===== src/rtl/huff_pkg.sv =====
// huff_pkg: shared sizes, FSM state type and snapshot record for the
// sequential Huffman encoder wrapper (huff_enc_seq) and its character buffer.
//
// Contents:
//   MAX_CHAR_LENGTH  characters per block (must match the encoder build)
//   CODE_W           code width per position (2*6+3)
//   LEN_W            width of the code-length field
//   CHAR_W           width of one character
//   CNT_W            width of enc_count and of the block pointers
//   seq_state_t      FILL / SETTLE / EMIT
//   huff_sym_t       one captured symbol: char, code, len
package huff_pkg;

    localparam int MAX_CHAR_LENGTH = 5;
    localparam int CODE_W          = 15;
    localparam int LEN_W           = 4;
    localparam int CHAR_W          = 7;
    localparam int CNT_W           = 3;

    localparam int               SETTLE_CYCLES_DEF = 2;
    localparam logic [CHAR_W-1:0] PAD_CHAR_DEF     = 7'h00;

    typedef enum logic [1:0] {
        FILL,
        SETTLE,
        EMIT
    } seq_state_t;

    typedef struct packed {
        logic [CHAR_W-1:0] char;
        logic [CODE_W-1:0] code;
        logic [LEN_W-1:0]  len;
    } huff_sym_t;

endpackage


===== src/rtl/huff_char_buffer.sv =====
// huff_char_buffer: MAX_CHAR_LENGTH-entry character store for one input block.
//
// Ports:
//   clk_i      clock
//   rst_i      synchronous active-high reset, fills every entry with PAD_CHAR
//   clr_i      synchronous clear, same effect as reset, has priority over writes
//   wr_en_i    write strobe
//   wr_addr_i  entry to write (0..MAX_CHAR_LENGTH-1)
//   wr_data_i  character to write
//   data_o     packed read-out, entry 0 in the LSBs
module huff_char_buffer
    import huff_pkg::*;
#(
    parameter logic [CHAR_W-1:0] PAD_CHAR = PAD_CHAR_DEF
) (
    input  logic                              clk_i,
    input  logic                              rst_i,
    input  logic                              clr_i,
    input  logic                              wr_en_i,
    input  logic [CNT_W-1:0]                  wr_addr_i,
    input  logic [CHAR_W-1:0]                 wr_data_i,
    output logic [MAX_CHAR_LENGTH*CHAR_W-1:0] data_o
);

    logic [CHAR_W-1:0] mem_q [MAX_CHAR_LENGTH];

    always_ff @(posedge clk_i) begin
        if (rst_i || clr_i) begin
            for (int i = 0; i < MAX_CHAR_LENGTH; i++) begin
                mem_q[i] <= PAD_CHAR;
            end
        end else if (wr_en_i) begin
            mem_q[wr_addr_i] <= wr_data_i;
        end
    end

    always_comb begin
        for (int i = 0; i < MAX_CHAR_LENGTH; i++) begin
            data_o[i*CHAR_W +: CHAR_W] = mem_q[i];
        end
    end

endmodule


===== src/rtl/huff_enc_seq.sv =====
// huff_enc_seq: sequential front/back end around the combinational Huffman
// encoder. Packs up to MAX_CHAR_LENGTH characters into a block, holds the
// block on the encoder with enc_data_en for SETTLE_CYCLES, snapshots the
// per-position codes and streams them out one symbol per handshake.
//
// Ports:
//   clk_i, rst_i          clock, synchronous active-high reset
//   in_valid_i/in_ready_o character handshake; in_char_i, in_last_i payload
//   enc_data_in_o         packed block to encoder, position 0 in the LSBs
//   enc_data_en_o         encoder enable (high while settling)
//   enc_count_o           valid positions in the block, 1..MAX_CHAR_LENGTH
//   enc_code_i, enc_len_i per-position code/length from the encoder
//   out_valid_o/out_ready_i symbol handshake; out_char_o, out_code_o,
//                         out_len_o, out_last_o payload
//   busy_o                high whenever not in FILL
//
// Optional feature macro HUFF_SEQ_STATS_EN adds saturating 32-bit counters
//   stat_chars_o (characters accepted) and stat_bits_o (sum of emitted out_len).
module huff_enc_seq
    import huff_pkg::*;
#(
    parameter int                SETTLE_CYCLES = SETTLE_CYCLES_DEF,
    parameter logic [CHAR_W-1:0] PAD_CHAR      = PAD_CHAR_DEF
) (
    input  logic                              clk_i,
    input  logic                              rst_i,
    input  logic                              in_valid_i,
    output logic                              in_ready_o,
    input  logic [CHAR_W-1:0]                 in_char_i,
    input  logic                              in_last_i,
    output logic [MAX_CHAR_LENGTH*CHAR_W-1:0] enc_data_in_o,
    output logic                              enc_data_en_o,
    output logic [CNT_W-1:0]                  enc_count_o,
    input  logic [MAX_CHAR_LENGTH*CODE_W-1:0] enc_code_i,
    input  logic [MAX_CHAR_LENGTH*LEN_W-1:0]  enc_len_i,
    output logic                              out_valid_o,
    input  logic                              out_ready_i,
    output logic [CHAR_W-1:0]                 out_char_o,
    output logic [CODE_W-1:0]                 out_code_o,
    output logic [LEN_W-1:0]                  out_len_o,
    output logic                              out_last_o,
    output logic                              busy_o
`ifdef HUFF_SEQ_STATS_EN
    ,
    output logic [31:0]                       stat_chars_o,
    output logic [31:0]                       stat_bits_o
`endif
);

    localparam int SCNT_W = (SETTLE_CYCLES > 1) ? $clog2(SETTLE_CYCLES) : 1;
    localparam logic [SCNT_W-1:0] SETTLE_LAST = SCNT_W'(SETTLE_CYCLES - 1);
    localparam logic [CNT_W-1:0]  WR_LAST     = CNT_W'(MAX_CHAR_LENGTH - 1);

    seq_state_t        state_q, state_d;
    logic [CNT_W-1:0]  wr_ptr_q, wr_ptr_d;
    logic [CNT_W-1:0]  rd_ptr_q, rd_ptr_d;
    logic [CNT_W-1:0]  count_q, count_d;
    logic [SCNT_W-1:0] settle_q, settle_d;
    huff_sym_t         snap_q [MAX_CHAR_LENGTH];
    huff_sym_t         cur_sym;

    logic buf_we;
    logic buf_clr;
    logic snap_we;
    logic in_fire;
    logic out_fire;
    logic last_sym;
    logic [MAX_CHAR_LENGTH*CHAR_W-1:0] buf_data;

    huff_char_buffer #(
        .PAD_CHAR (PAD_CHAR)
    ) u_buffer (
        .clk_i     (clk_i),
        .rst_i     (rst_i),
        .clr_i     (buf_clr),
        .wr_en_i   (buf_we),
        .wr_addr_i (wr_ptr_q),
        .wr_data_i (in_char_i),
        .data_o    (buf_data)
    );

    assign in_ready_o    = (state_q == FILL);
    assign enc_data_en_o = (state_q == SETTLE);
    assign out_valid_o   = (state_q == EMIT);
    assign busy_o        = (state_q != FILL);
    assign enc_data_in_o = buf_data;
    assign enc_count_o   = count_q;

    assign in_fire  = in_valid_i && in_ready_o;
    assign out_fire = out_valid_o && out_ready_i;
    assign last_sym = (rd_ptr_q == count_q - CNT_W'(1));

    // Output fields read straight from the snapshot, forced to zero outside
    // EMIT so idle outputs never show stale symbols.
    assign cur_sym    = snap_q[rd_ptr_q];
    assign out_char_o = out_valid_o ? cur_sym.char : '0;
    assign out_code_o = out_valid_o ? cur_sym.code : '0;
    assign out_len_o  = out_valid_o ? cur_sym.len  : '0;
    assign out_last_o = out_valid_o && last_sym;

    always_comb begin
        state_d  = state_q;
        wr_ptr_d = wr_ptr_q;
        rd_ptr_d = rd_ptr_q;
        count_d  = count_q;
        settle_d = settle_q;
        buf_we   = 1'b0;
        buf_clr  = 1'b0;
        snap_we  = 1'b0;
        case (state_q)
            FILL: begin
                if (in_fire) begin
                    buf_we   = 1'b1;
                    wr_ptr_d = wr_ptr_q + CNT_W'(1);
                    // A full block closes regardless of in_last.
                    if (wr_ptr_q == WR_LAST || in_last_i) begin
                        state_d  = SETTLE;
                        count_d  = wr_ptr_q + CNT_W'(1);
                        settle_d = '0;
                    end
                end
            end
            SETTLE: begin
                if (settle_q == SETTLE_LAST) begin
                    snap_we  = 1'b1;
                    settle_d = '0;
                    rd_ptr_d = '0;
                    state_d  = EMIT;
                end else begin
                    settle_d = settle_q + SCNT_W'(1);
                end
            end
            EMIT: begin
                if (out_fire) begin
                    if (last_sym) begin
                        buf_clr  = 1'b1;
                        wr_ptr_d = '0;
                        rd_ptr_d = '0;
                        count_d  = '0;
                        state_d  = FILL;
                    end else begin
                        rd_ptr_d = rd_ptr_q + CNT_W'(1);
                    end
                end
            end
            default: begin
                state_d = FILL;
            end
        endcase
    end

    always_ff @(posedge clk_i) begin
        if (rst_i) begin
            state_q  <= FILL;
            wr_ptr_q <= '0;
            rd_ptr_q <= '0;
            count_q  <= '0;
            settle_q <= '0;
        end else begin
            state_q  <= state_d;
            wr_ptr_q <= wr_ptr_d;
            rd_ptr_q <= rd_ptr_d;
            count_q  <= count_d;
            settle_q <= settle_d;
        end
    end

    // The encoder output is sampled on the last settle cycle, while the block
    // is still held on enc_data_in and enc_data_en is high.
    always_ff @(posedge clk_i) begin
        if (rst_i) begin
            for (int i = 0; i < MAX_CHAR_LENGTH; i++) begin
                snap_q[i] <= '0;
            end
        end else if (snap_we) begin
            for (int i = 0; i < MAX_CHAR_LENGTH; i++) begin
                snap_q[i].char <= buf_data[i*CHAR_W +: CHAR_W];
                snap_q[i].code <= enc_code_i[i*CODE_W +: CODE_W];
                snap_q[i].len  <= enc_len_i[i*LEN_W +: LEN_W];
            end
        end
    end

`ifdef HUFF_SEQ_STATS_EN
    logic [31:0] stat_chars_q;
    logic [31:0] stat_bits_q;
    logic [32:0] bits_sum;

    assign bits_sum     = {1'b0, stat_bits_q} + 33'(out_len_o);
    assign stat_chars_o = stat_chars_q;
    assign stat_bits_o  = stat_bits_q;

    // Both counters stick at all-ones instead of wrapping.
    always_ff @(posedge clk_i) begin
        if (rst_i) begin
            stat_chars_q <= '0;
            stat_bits_q  <= '0;
        end else begin
            if (in_fire && (stat_chars_q != '1)) begin
                stat_chars_q <= stat_chars_q + 32'd1;
            end
            if (out_fire) begin
                stat_bits_q <= bits_sum[32] ? '1 : bits_sum[31:0];
            end
        end
    end
`endif

endmodule


===== config.mk =====
export PLATFORM = asap7
export DESIGN_NAME = huff_enc_seq
export DESIGN_NICKNAME = d
export VERILOG_FILES = /design/src/rtl/huff_pkg.sv /design/src/rtl/huff_char_buffer.sv /design/src/rtl/huff_enc_seq.sv
export SDC_FILE = /design/constraint.sdc
export NUM_CORES = 1
export LEC_CHECK = 0
export BUFFER_PORTS_ARGS = -buffer_cell BUFx2_ASAP7_75t_R
export CELL_PAD_IN_SITES_DETAIL_PLACEMENT = 0
export CELL_PAD_IN_SITES_GLOBAL_PLACEMENT = 2
export CORE_MARGIN = 1.2
export CORE_UTILIZATION = 33
export CORNER = BC
export CTS_CLUSTER_DIAMETER = 30
export DETAILED_ROUTE_END_ITERATION = 12
export PLACE_DENSITY = 0.89
export SKIP_LAST_GASP = 1
export SLEW_MARGIN = 20
export SYNTH_ARGS = -nofsm -noshare
export SYNTH_HDL_FRONTEND = slang
export SYNTH_HIERARCHICAL = 1
export SYNTH_MINIMUM_KEEP_SIZE = 0
export SYNTH_SLANG_ARGS = --single-unit

===== constraint.sdc =====
# times in ps, capacitances in fF
create_clock -name clk_i -period 240 [get_ports clk_i]
set_input_delay 24 -clock clk_i [delete_from_list [all_inputs] [get_ports clk_i]]
set_output_delay 24 -clock clk_i [all_outputs]
set_load 1 [all_outputs]

==> flow_summary_export.csv, run 1 <==
group,metric,value,unit
routing,wl_m2,1330,um
sta,slew_headroom,75.0,%
global_route,grt_pass1_vias,9637,
routing,wl_per_cell,2.18,um
routing,vias_per_cell,6.73,
setup_path,required,216,ps
routing,routed-wl-m4,261,um
finish,final_cell_count_no_fill,1541,
clock_network,root_buffer,"BUFx4",
setup_path,crit_path_start_kind,"register",
sta,hold_slack,4.35,ps
logic_synthesis,avgSynthCellArea,0.132,sq um
logic_synthesis,synth_cells,950,
finish,drive_gt1_share,59.0,%
floorplan,initial_utilization,33.7,%
run_status,violations,"setup timing",
sta,setup_viol,42,
setup_path,rrSetupSlack,-7,ps
clock_network,cts_tree,"built",
floorplan,die_w,21.9,um
finish,n_fill_cell,1867,
setup_path,path_common_cell,"OA21x2",
place,portBuffers,175,
clock_network,cts_buffers,17,
run,cap_violations,0,
clock_network,clock_path_buffers,2,
finish,multi_input_area,60.7,sq um
logic_synthesis,syn_nets,1057,
floorplan,die_h,21.9,um
routing,wl_m3,1660,um
global_route,grt_overflow,0,
routing,ant_nets,0,
routing,routed_wl,3350,um
sta,rsz0062_at_grt,"yes",
floorplan,rows,71,
logic_synthesis,ys_top_cells_by_count,"192 x NAND2x1, 186 x OA211x2, 180 x DFFHQNx1",
place,post_dp_cell_area,139,sq um
routing,drtPass1Iterations,4,
sta,skew,3.94,ps
finish,diodes,0,
clock_network,clock-sinks,180,
logic_synthesis,synth.most_common_cell,"NAND2x1",
routing,top_layer,"M5",
finish,synthToLayoutAreaGrowth,33.6,%
setup_path,crit_path_end_kind,"output port",
sta,fin_crit_sh,109,%
global_route,grt_pass1_wl,5010,um
finish,nNetsFinal,1494,
sta,final_max_slew_viol_count,0,
setup_path,cpMaxStageDelayCell,"DFFHQNx2",
floorplan,ios,176,
pwr,peakVddDrop,5.84,mV
logic_synthesis,synth_ff_type,"DFFHQNx1",
pwr,power.leakage,0.117,uW
routing,dr_total_vias,10400,
sta,fmax,3.81,GHz
logic_synthesis,yosys.area.top_type,"DFFHQNx1",
finish,final_core_util,45.0,%
pwr,power_density,16200,mW/mm^2
place,place_inst,1228,
logic_synthesis,synth_seq_cells,180,
logic_synthesis,synth_xor_area_share,0.523,%
global_route,grt_max_degree,44,
logic_synthesis,synth_fa_ha_area_share,0,%
logic_synthesis,yosysWarnings,36,
logic_synthesis,async_reset_ff_share,0,%
setup_path,max_stage_delay,49,ps
setup_path,cp_max_fo,11,
logic_synthesis,synth_comb_area_leader,"compound AO/OA/AOI/OAI gates",
sta,worst_slack,-22.4,ps
logic_synthesis,seq_area_frac_synth,41.8,%
floorplan,die-area,480,sq um
routing,drc_errors,0,
global_route,track_usage,8.23,%
clock_network,clk_latency,64,ps
setup_path,path_class,"register to output port",
place,place_hpwl,2280,um
logic_synthesis,synth_simple_gate_area_share,19.5,%
sta,finalHoldViolCount,0,
logic_synthesis,synth_compound_area_share,27.8,%
floorplan,core_region_area,373,sq um
logic_synthesis,yosys-top-cells-area,"DFFHQNx1 42%, OA211x2 17%, NAND2x1 13%",
sta,worst_pin_slew,80.0,ps
sta,fin_crit,262,ps
place,dp_slack,-8.68,ps
worst_hold_path,hold_class,"primary input to register",
setup_path,crit_path_cell_trace,"BUFx12f > BUFx6f > NAND2x1 > OA211x2 > OA21x2 > OA21x2 > BUFx2",
logic_synthesis,yosysTopAreaCellShare,41.8,%
logic_synthesis,synth.distinct_cells,36,
clock_network,h-tree-depth,4,
finish,final_cell_area,168,sq um
finish,area.sequential,52.5,sq um
run_status,status,"complete, but fails checks",
clock_network,clk_pin_slew,13,ps
setup_path,cp.arrival,238,ps
routing,drt_iter0_markers,318,
place,routabilityCongestion,0.542,
logic_synthesis,syn-cell-area,126,sq um
==> per-stage QoR <==
step / TNS [ps] / total power [uW]
3_3_place_gp: -29.5 / 1480
5_1_grt: -1047 / 2780
4_1_cts: -684 / 2720
6_report: -590 / 2720
3_5_place_dp: -63.4 / 1480
2_1_floorplan: 0 / 1400
==> cell families after synthesis <==
family	Yosys count
AOI/OAI and AO/OA	304
xor gates and xnor gates	4
and+or+nand+nor	273
DFF	180
buffers and inverters	189
==> repair_timing <==
action,4_1_cts,5_1_grt
setup endpoints to repair,41,62
resized for setup,24,13
hold endpoints to repair,135,27
gates cloned,3,1
setup buffers,7,0
hold buffers,244,27
pin swaps,7,11
==> power breakdown <==
group / switching (uW) / leakage [uW] / internal (uW)
logic: 155 / 0.0806 / 192
clock network: 449 / 0.00622 / 728
registers: 18.0 / 0.0297 / 1170
total: 622 / 0.117 / 2090
==> cell type report <==
class | instances | share of cell area, %
Tap cell | 142 | 2.47
Inverter | 108 | 2.94
Clock inverter | 5 | 0.287
Clock buffer | 26 | 3.58
Multi-Input combinational cell | 582 | 36.2
Timing Repair Buffer | 498 | 23.2
Sequential cell | 180 | 31.3
==> layer usage <==
layer | GRT usage [%] | vias up
M5 | 2.36 | 0
M3 | 16.9 | 582
M1 | - | 4164
M4 | 2.32 | 97
M6 | 0 | 0
M7 | 0 | -
M2 | 18.4 | 5534
==> worst max-delay path, delay by kind of cell (launching register included) <==
kind                   cells  cell delay, ps
AOI/OAI and AO/OA          3              61
and+or+nand+nor            1               7
buffers and inverters      3              50
DFF                        1              49
==> registers in the layout, summed over array words and instances, names as in the netlist, named ones only <==
register        count
u_buffer/mem_q     35
enc_count_o         3
wr_ptr_q            3
state_q             2
settle_q            1
snap_q            130
rd_ptr_q            3
==> path summary, 6_finish.rpt <==
path | from | endpoint | cells past startpoint
worst max-delay path | register | out_code_o[2] | 7
worst min-delay path | enc_code_i[24] | snap_q[1][13] | 4
worst max register to register | rd_ptr_q[2] | u_buffer/mem_q[1][0] | 10
worst min register to register | u_buffer/mem_q[2][4] | u_buffer/mem_q[2][4] | 2
==> cells in the final DEF (no fill, tap or decap), types with 3 or more instances in the layout <==
| cell type | Yosys | routed |
|---|---|---|
| NOR2x2 | 1 | 3 |
| AO21x1 | 11 | 11 |
| AND3x1 | 8 | 7 |
| BUFx24 | 0 | 4 |
| OA211x2 | 186 | 186 |
| BUFx12f | 8 | 4 |
| BUFx2 | 40 | 446 |
| DFFHQNx1 | 180 | 179 |
| OR3x1 | 5 | 3 |
| BUFx4f | 2 | 3 |
| BUFx10 | 0 | 16 |
| NAND2x1 | 192 | 192 |
| INVx1 | 101 | 100 |
| AND2x2 | 15 | 15 |
| AO33x2 | 3 | 3 |
| NOR2x1 | 32 | 31 |
| INVx2 | 3 | 4 |
| BUFx3 | 28 | 28 |
| AND4x1 | 7 | 7 |
| INVx3 | 2 | 4 |
| AO221x1 | 3 | 3 |
| OA21x2 | 60 | 60 |
| BUFx6f | 3 | 19 |
| AO22x1 | 14 | 12 |
| BUFx12 | 0 | 3 |
| AO32x1 | 24 | 24 |
| AND5x2 | 1 | 3 |
| OR4x1 | 3 | 3 |
Note: power is estimated with default switching activity, not from simulation.
==> run 2, diff against run 1 <==
--- a/config.mk
+++ b/config.mk
@@ -9,11 +9,13 @@
 export CELL_PAD_IN_SITES_DETAIL_PLACEMENT = 0
 export CELL_PAD_IN_SITES_GLOBAL_PLACEMENT = 2
 export CORE_MARGIN = 1.2
-export CORE_UTILIZATION = 33
+export CORE_UTILIZATION = 40
 export CORNER = BC
+export CTS_BUF_LIST = BUFx16f_ASAP7_75t_R
 export CTS_CLUSTER_DIAMETER = 30
 export DETAILED_ROUTE_END_ITERATION = 12
-export PLACE_DENSITY = 0.89
+export PLACE_DENSITY = 0.95
+export SETUP_SLACK_MARGIN = 20.0
 export SKIP_LAST_GASP = 1
 export SLEW_MARGIN = 20
 export SYNTH_ARGS = -nofsm -noshare
==> constraint.sdc (replaced) <==
# times in ps, capacitances in fF
create_clock -name clk_i -period 305 [get_ports clk_i]
set_input_delay 30.5 -clock clk_i [delete_from_list [all_inputs] [get_ports clk_i]]
set_output_delay 30.5 -clock clk_i [all_outputs]
set_load 1 [all_outputs]
==> flow_summary_export.csv, run 2 (synthesis gave the netlist of run 1 again) <==
group,metric,value,unit
sta,fin_crit_sh,91.9,%
global_route,grt_pass1_wl,4500,um
worst_hold_path,hold_class,"primary input to register",
sta,finalHoldViolCount,0,
global_route,grt_max_degree,57,
sta,slew_headroom,62.9,%
setup_path,crit_path_start_kind,"register",
floorplan,die_w,20.1,um
setup_path,required,275,ps
setup_path,reg2regPathDepth,8,
clock_network,h-tree-depth,4,
floorplan,initial_utilization,40.5,%
pwr,sequentialPowerShare,43.3,%
floorplan,die_h,20.1,um
finish,final_core_util,48.6,%
place,portBuffers,175,
floorplan,die-area,405,sq um
finish,reg_top3,"snap_q x130, u_buffer/mem_q x35",
global_route,use_m2,19.6,%
global_route,use_m4,3.09,%
clock_network,clk_latency,50,ps
floorplan,rows,65,
global_route,m3_usage,17.5,%
run,cap_violations,0,
global_route,top_usage_layer,"M2",
pwr,intPower,1590,uW
sta,fmax,3.57,GHz
finish,diodes,0,
sta,final_max_slew_viol_count,0,
sta,worst_pin_slew,119,ps
global_route,track_usage,8.76,%
clock_network,clock-sinks,180,
pwr,p_sw_share,26.7,%
sta,fin_crit,280,ps
setup_path,rr_startpoint,"rd_ptr_q[2]",
pwr,power_density,14400,mW/mm^2
floorplan,ios,176,
routing,wl_per_cell,2.29,um
place,place_inst,1198,
setup_path,crit_path_end_kind,"output port",
pwr,p_comb_share,9.6,%
floorplan,core_region_area,310,sq um
place,routabilityCongestion,0.544,
place,place_hpwl,2110,um
finish,final_common_cell,"BUFx2",
place,post_dp_cell_area,137,sq um
global_route,grt_overflow,0,
worst_hold_path,min_to,"snap_q[3][3]",
setup_path,rrSetupSlack,37,ps
routing,drt_iter0_markers,306,
finish,final_cell_area,151,sq um
place,dp_slack,36.3,ps
clock_network,cts_buffers,17,
clock_network,clk_pin_slew,14,ps
pwr,power.leakage,0.101,uW
routing,dr_total_vias,9314,
global_route,grt_pass1_vias,8485,
clock_network,cts_tree,"built",
clock_network,cts_setup_buffers,0,
finish,final_cell_count_no_fill,1295,
worst_hold_path,min_path_cells,2,
finish,regMostFlops,"snap_q",
routing,drc_errors,0,
routing,routed_wl,2960,um
pwr,power_frac_clock,47.1,%
sta,setup_viol,0,
finish,synthToLayoutAreaGrowth,19.9,%
pwr,p_switching,580,uW
finish,largest_register_ffs,130,
worst_hold_path,min_from,"enc_len_i[15]",
finish,nNetsFinal,1259,
pwr,peakVddDrop,6.62,mV
setup_path,path_class,"register to output port",
setup_path,cp.arrival,250,ps
sta,worst_slack,24.6,ps
sta,rsz0062_at_grt,"no",
finish,final_cell_mix,"240 x BUFx2, 192 x NAND2x1, 186 x OA211x2, 179 x DFFHQNx1, 101 x INVx1",
sta,skew,5.74,ps
clock_network,clock_path_buffers,2,
sta,setup-tns-final,0,ps
run_status,status,"completed",
setup_path,cp_max_fo,48,
routing,drtPass1Iterations,4,
routing,ant_nets,0,
setup_path,worst_r2r_endpoint,"u_buffer/mem_q[3][2]",
clock_network,root_buffer,"BUFx16f",
finish,drive_gt1_share,50.1,%
routing,vias_per_cell,7.19,
run 2: worst max-delay path: stages (launching register included):
cell and delay, ps:
DFFHQNx2 46, BUFx4 38, NAND2x1 20, OA211x2 22, OA21x2 16, OA21x2 16
BUFx2 14
run 2: power by group through the flow:
stage | clock network [uW] | logic [uW] | registers (uW)
4_1_cts | 1030 | 207 | 940
2_1_floorplan | 0 | 138 | 963
5_1_grt | 1060 | 218 | 939
6_report | 1020 | 208 | 939
3_3_place_gp | 0 | 189 | 967
3_5_place_dp | 0 | 189 | 967
run 2: metal layers:
metal / up-vias / part of all wire (%) / routed length (um)
M2: 5033 / 41 / 1200
M5: 0 / 3.4 / 102
M6: 0 / 0 / 0
M1: 3695 / - / -
M3: 481 / 48 / 1430
M4: 105 / 7.8 / 230
M7: - / 0 / 0
run 2: final cells by class:
type / count / area [sq um]
clock buffers: 17 / 5.45
clock inverters: 15 / 3.65
fillers: 1567 / 159
inverters: 108 / 4.93
multi-input cells: 581 / 60.0
flip-flops and latches: 180 / 52.5
well taps: 130 / 3.79
repair buffers: 264 / 20.2
run 2: repair_timing:
action,4_1_cts,5_1_grt
hold endpoints to repair,89,4
endpoints found under the setup margin,0,5
hold buffers,61,4
resized for setup,0,1
run 2: stage by stage:
stage | hold WS [ps] | power, uW
floorplan | 33.1 | 1100
detailed placement | 48.5 | 1160
finish | 1.31 | 2170
CTS | 0.00940 | 2180
global route | 0.272 | 2220
global placement | 48.3 | 1160
run 2: how the worst max path moves through the flow:
stage                      startpoint              endpoint  slack (ps)
after floorplan           rd_ptr_q[2]  u_buffer/mem_q[1][1]          70
after global placement    rd_ptr_q[2]  u_buffer/mem_q[4][2]          41
after detailed placement  rd_ptr_q[2]  u_buffer/mem_q[3][2]          36
after CTS                    register         out_code_o[7]          27
after global routing         register         out_code_o[7]          20
final                        register         out_code_o[7]          25
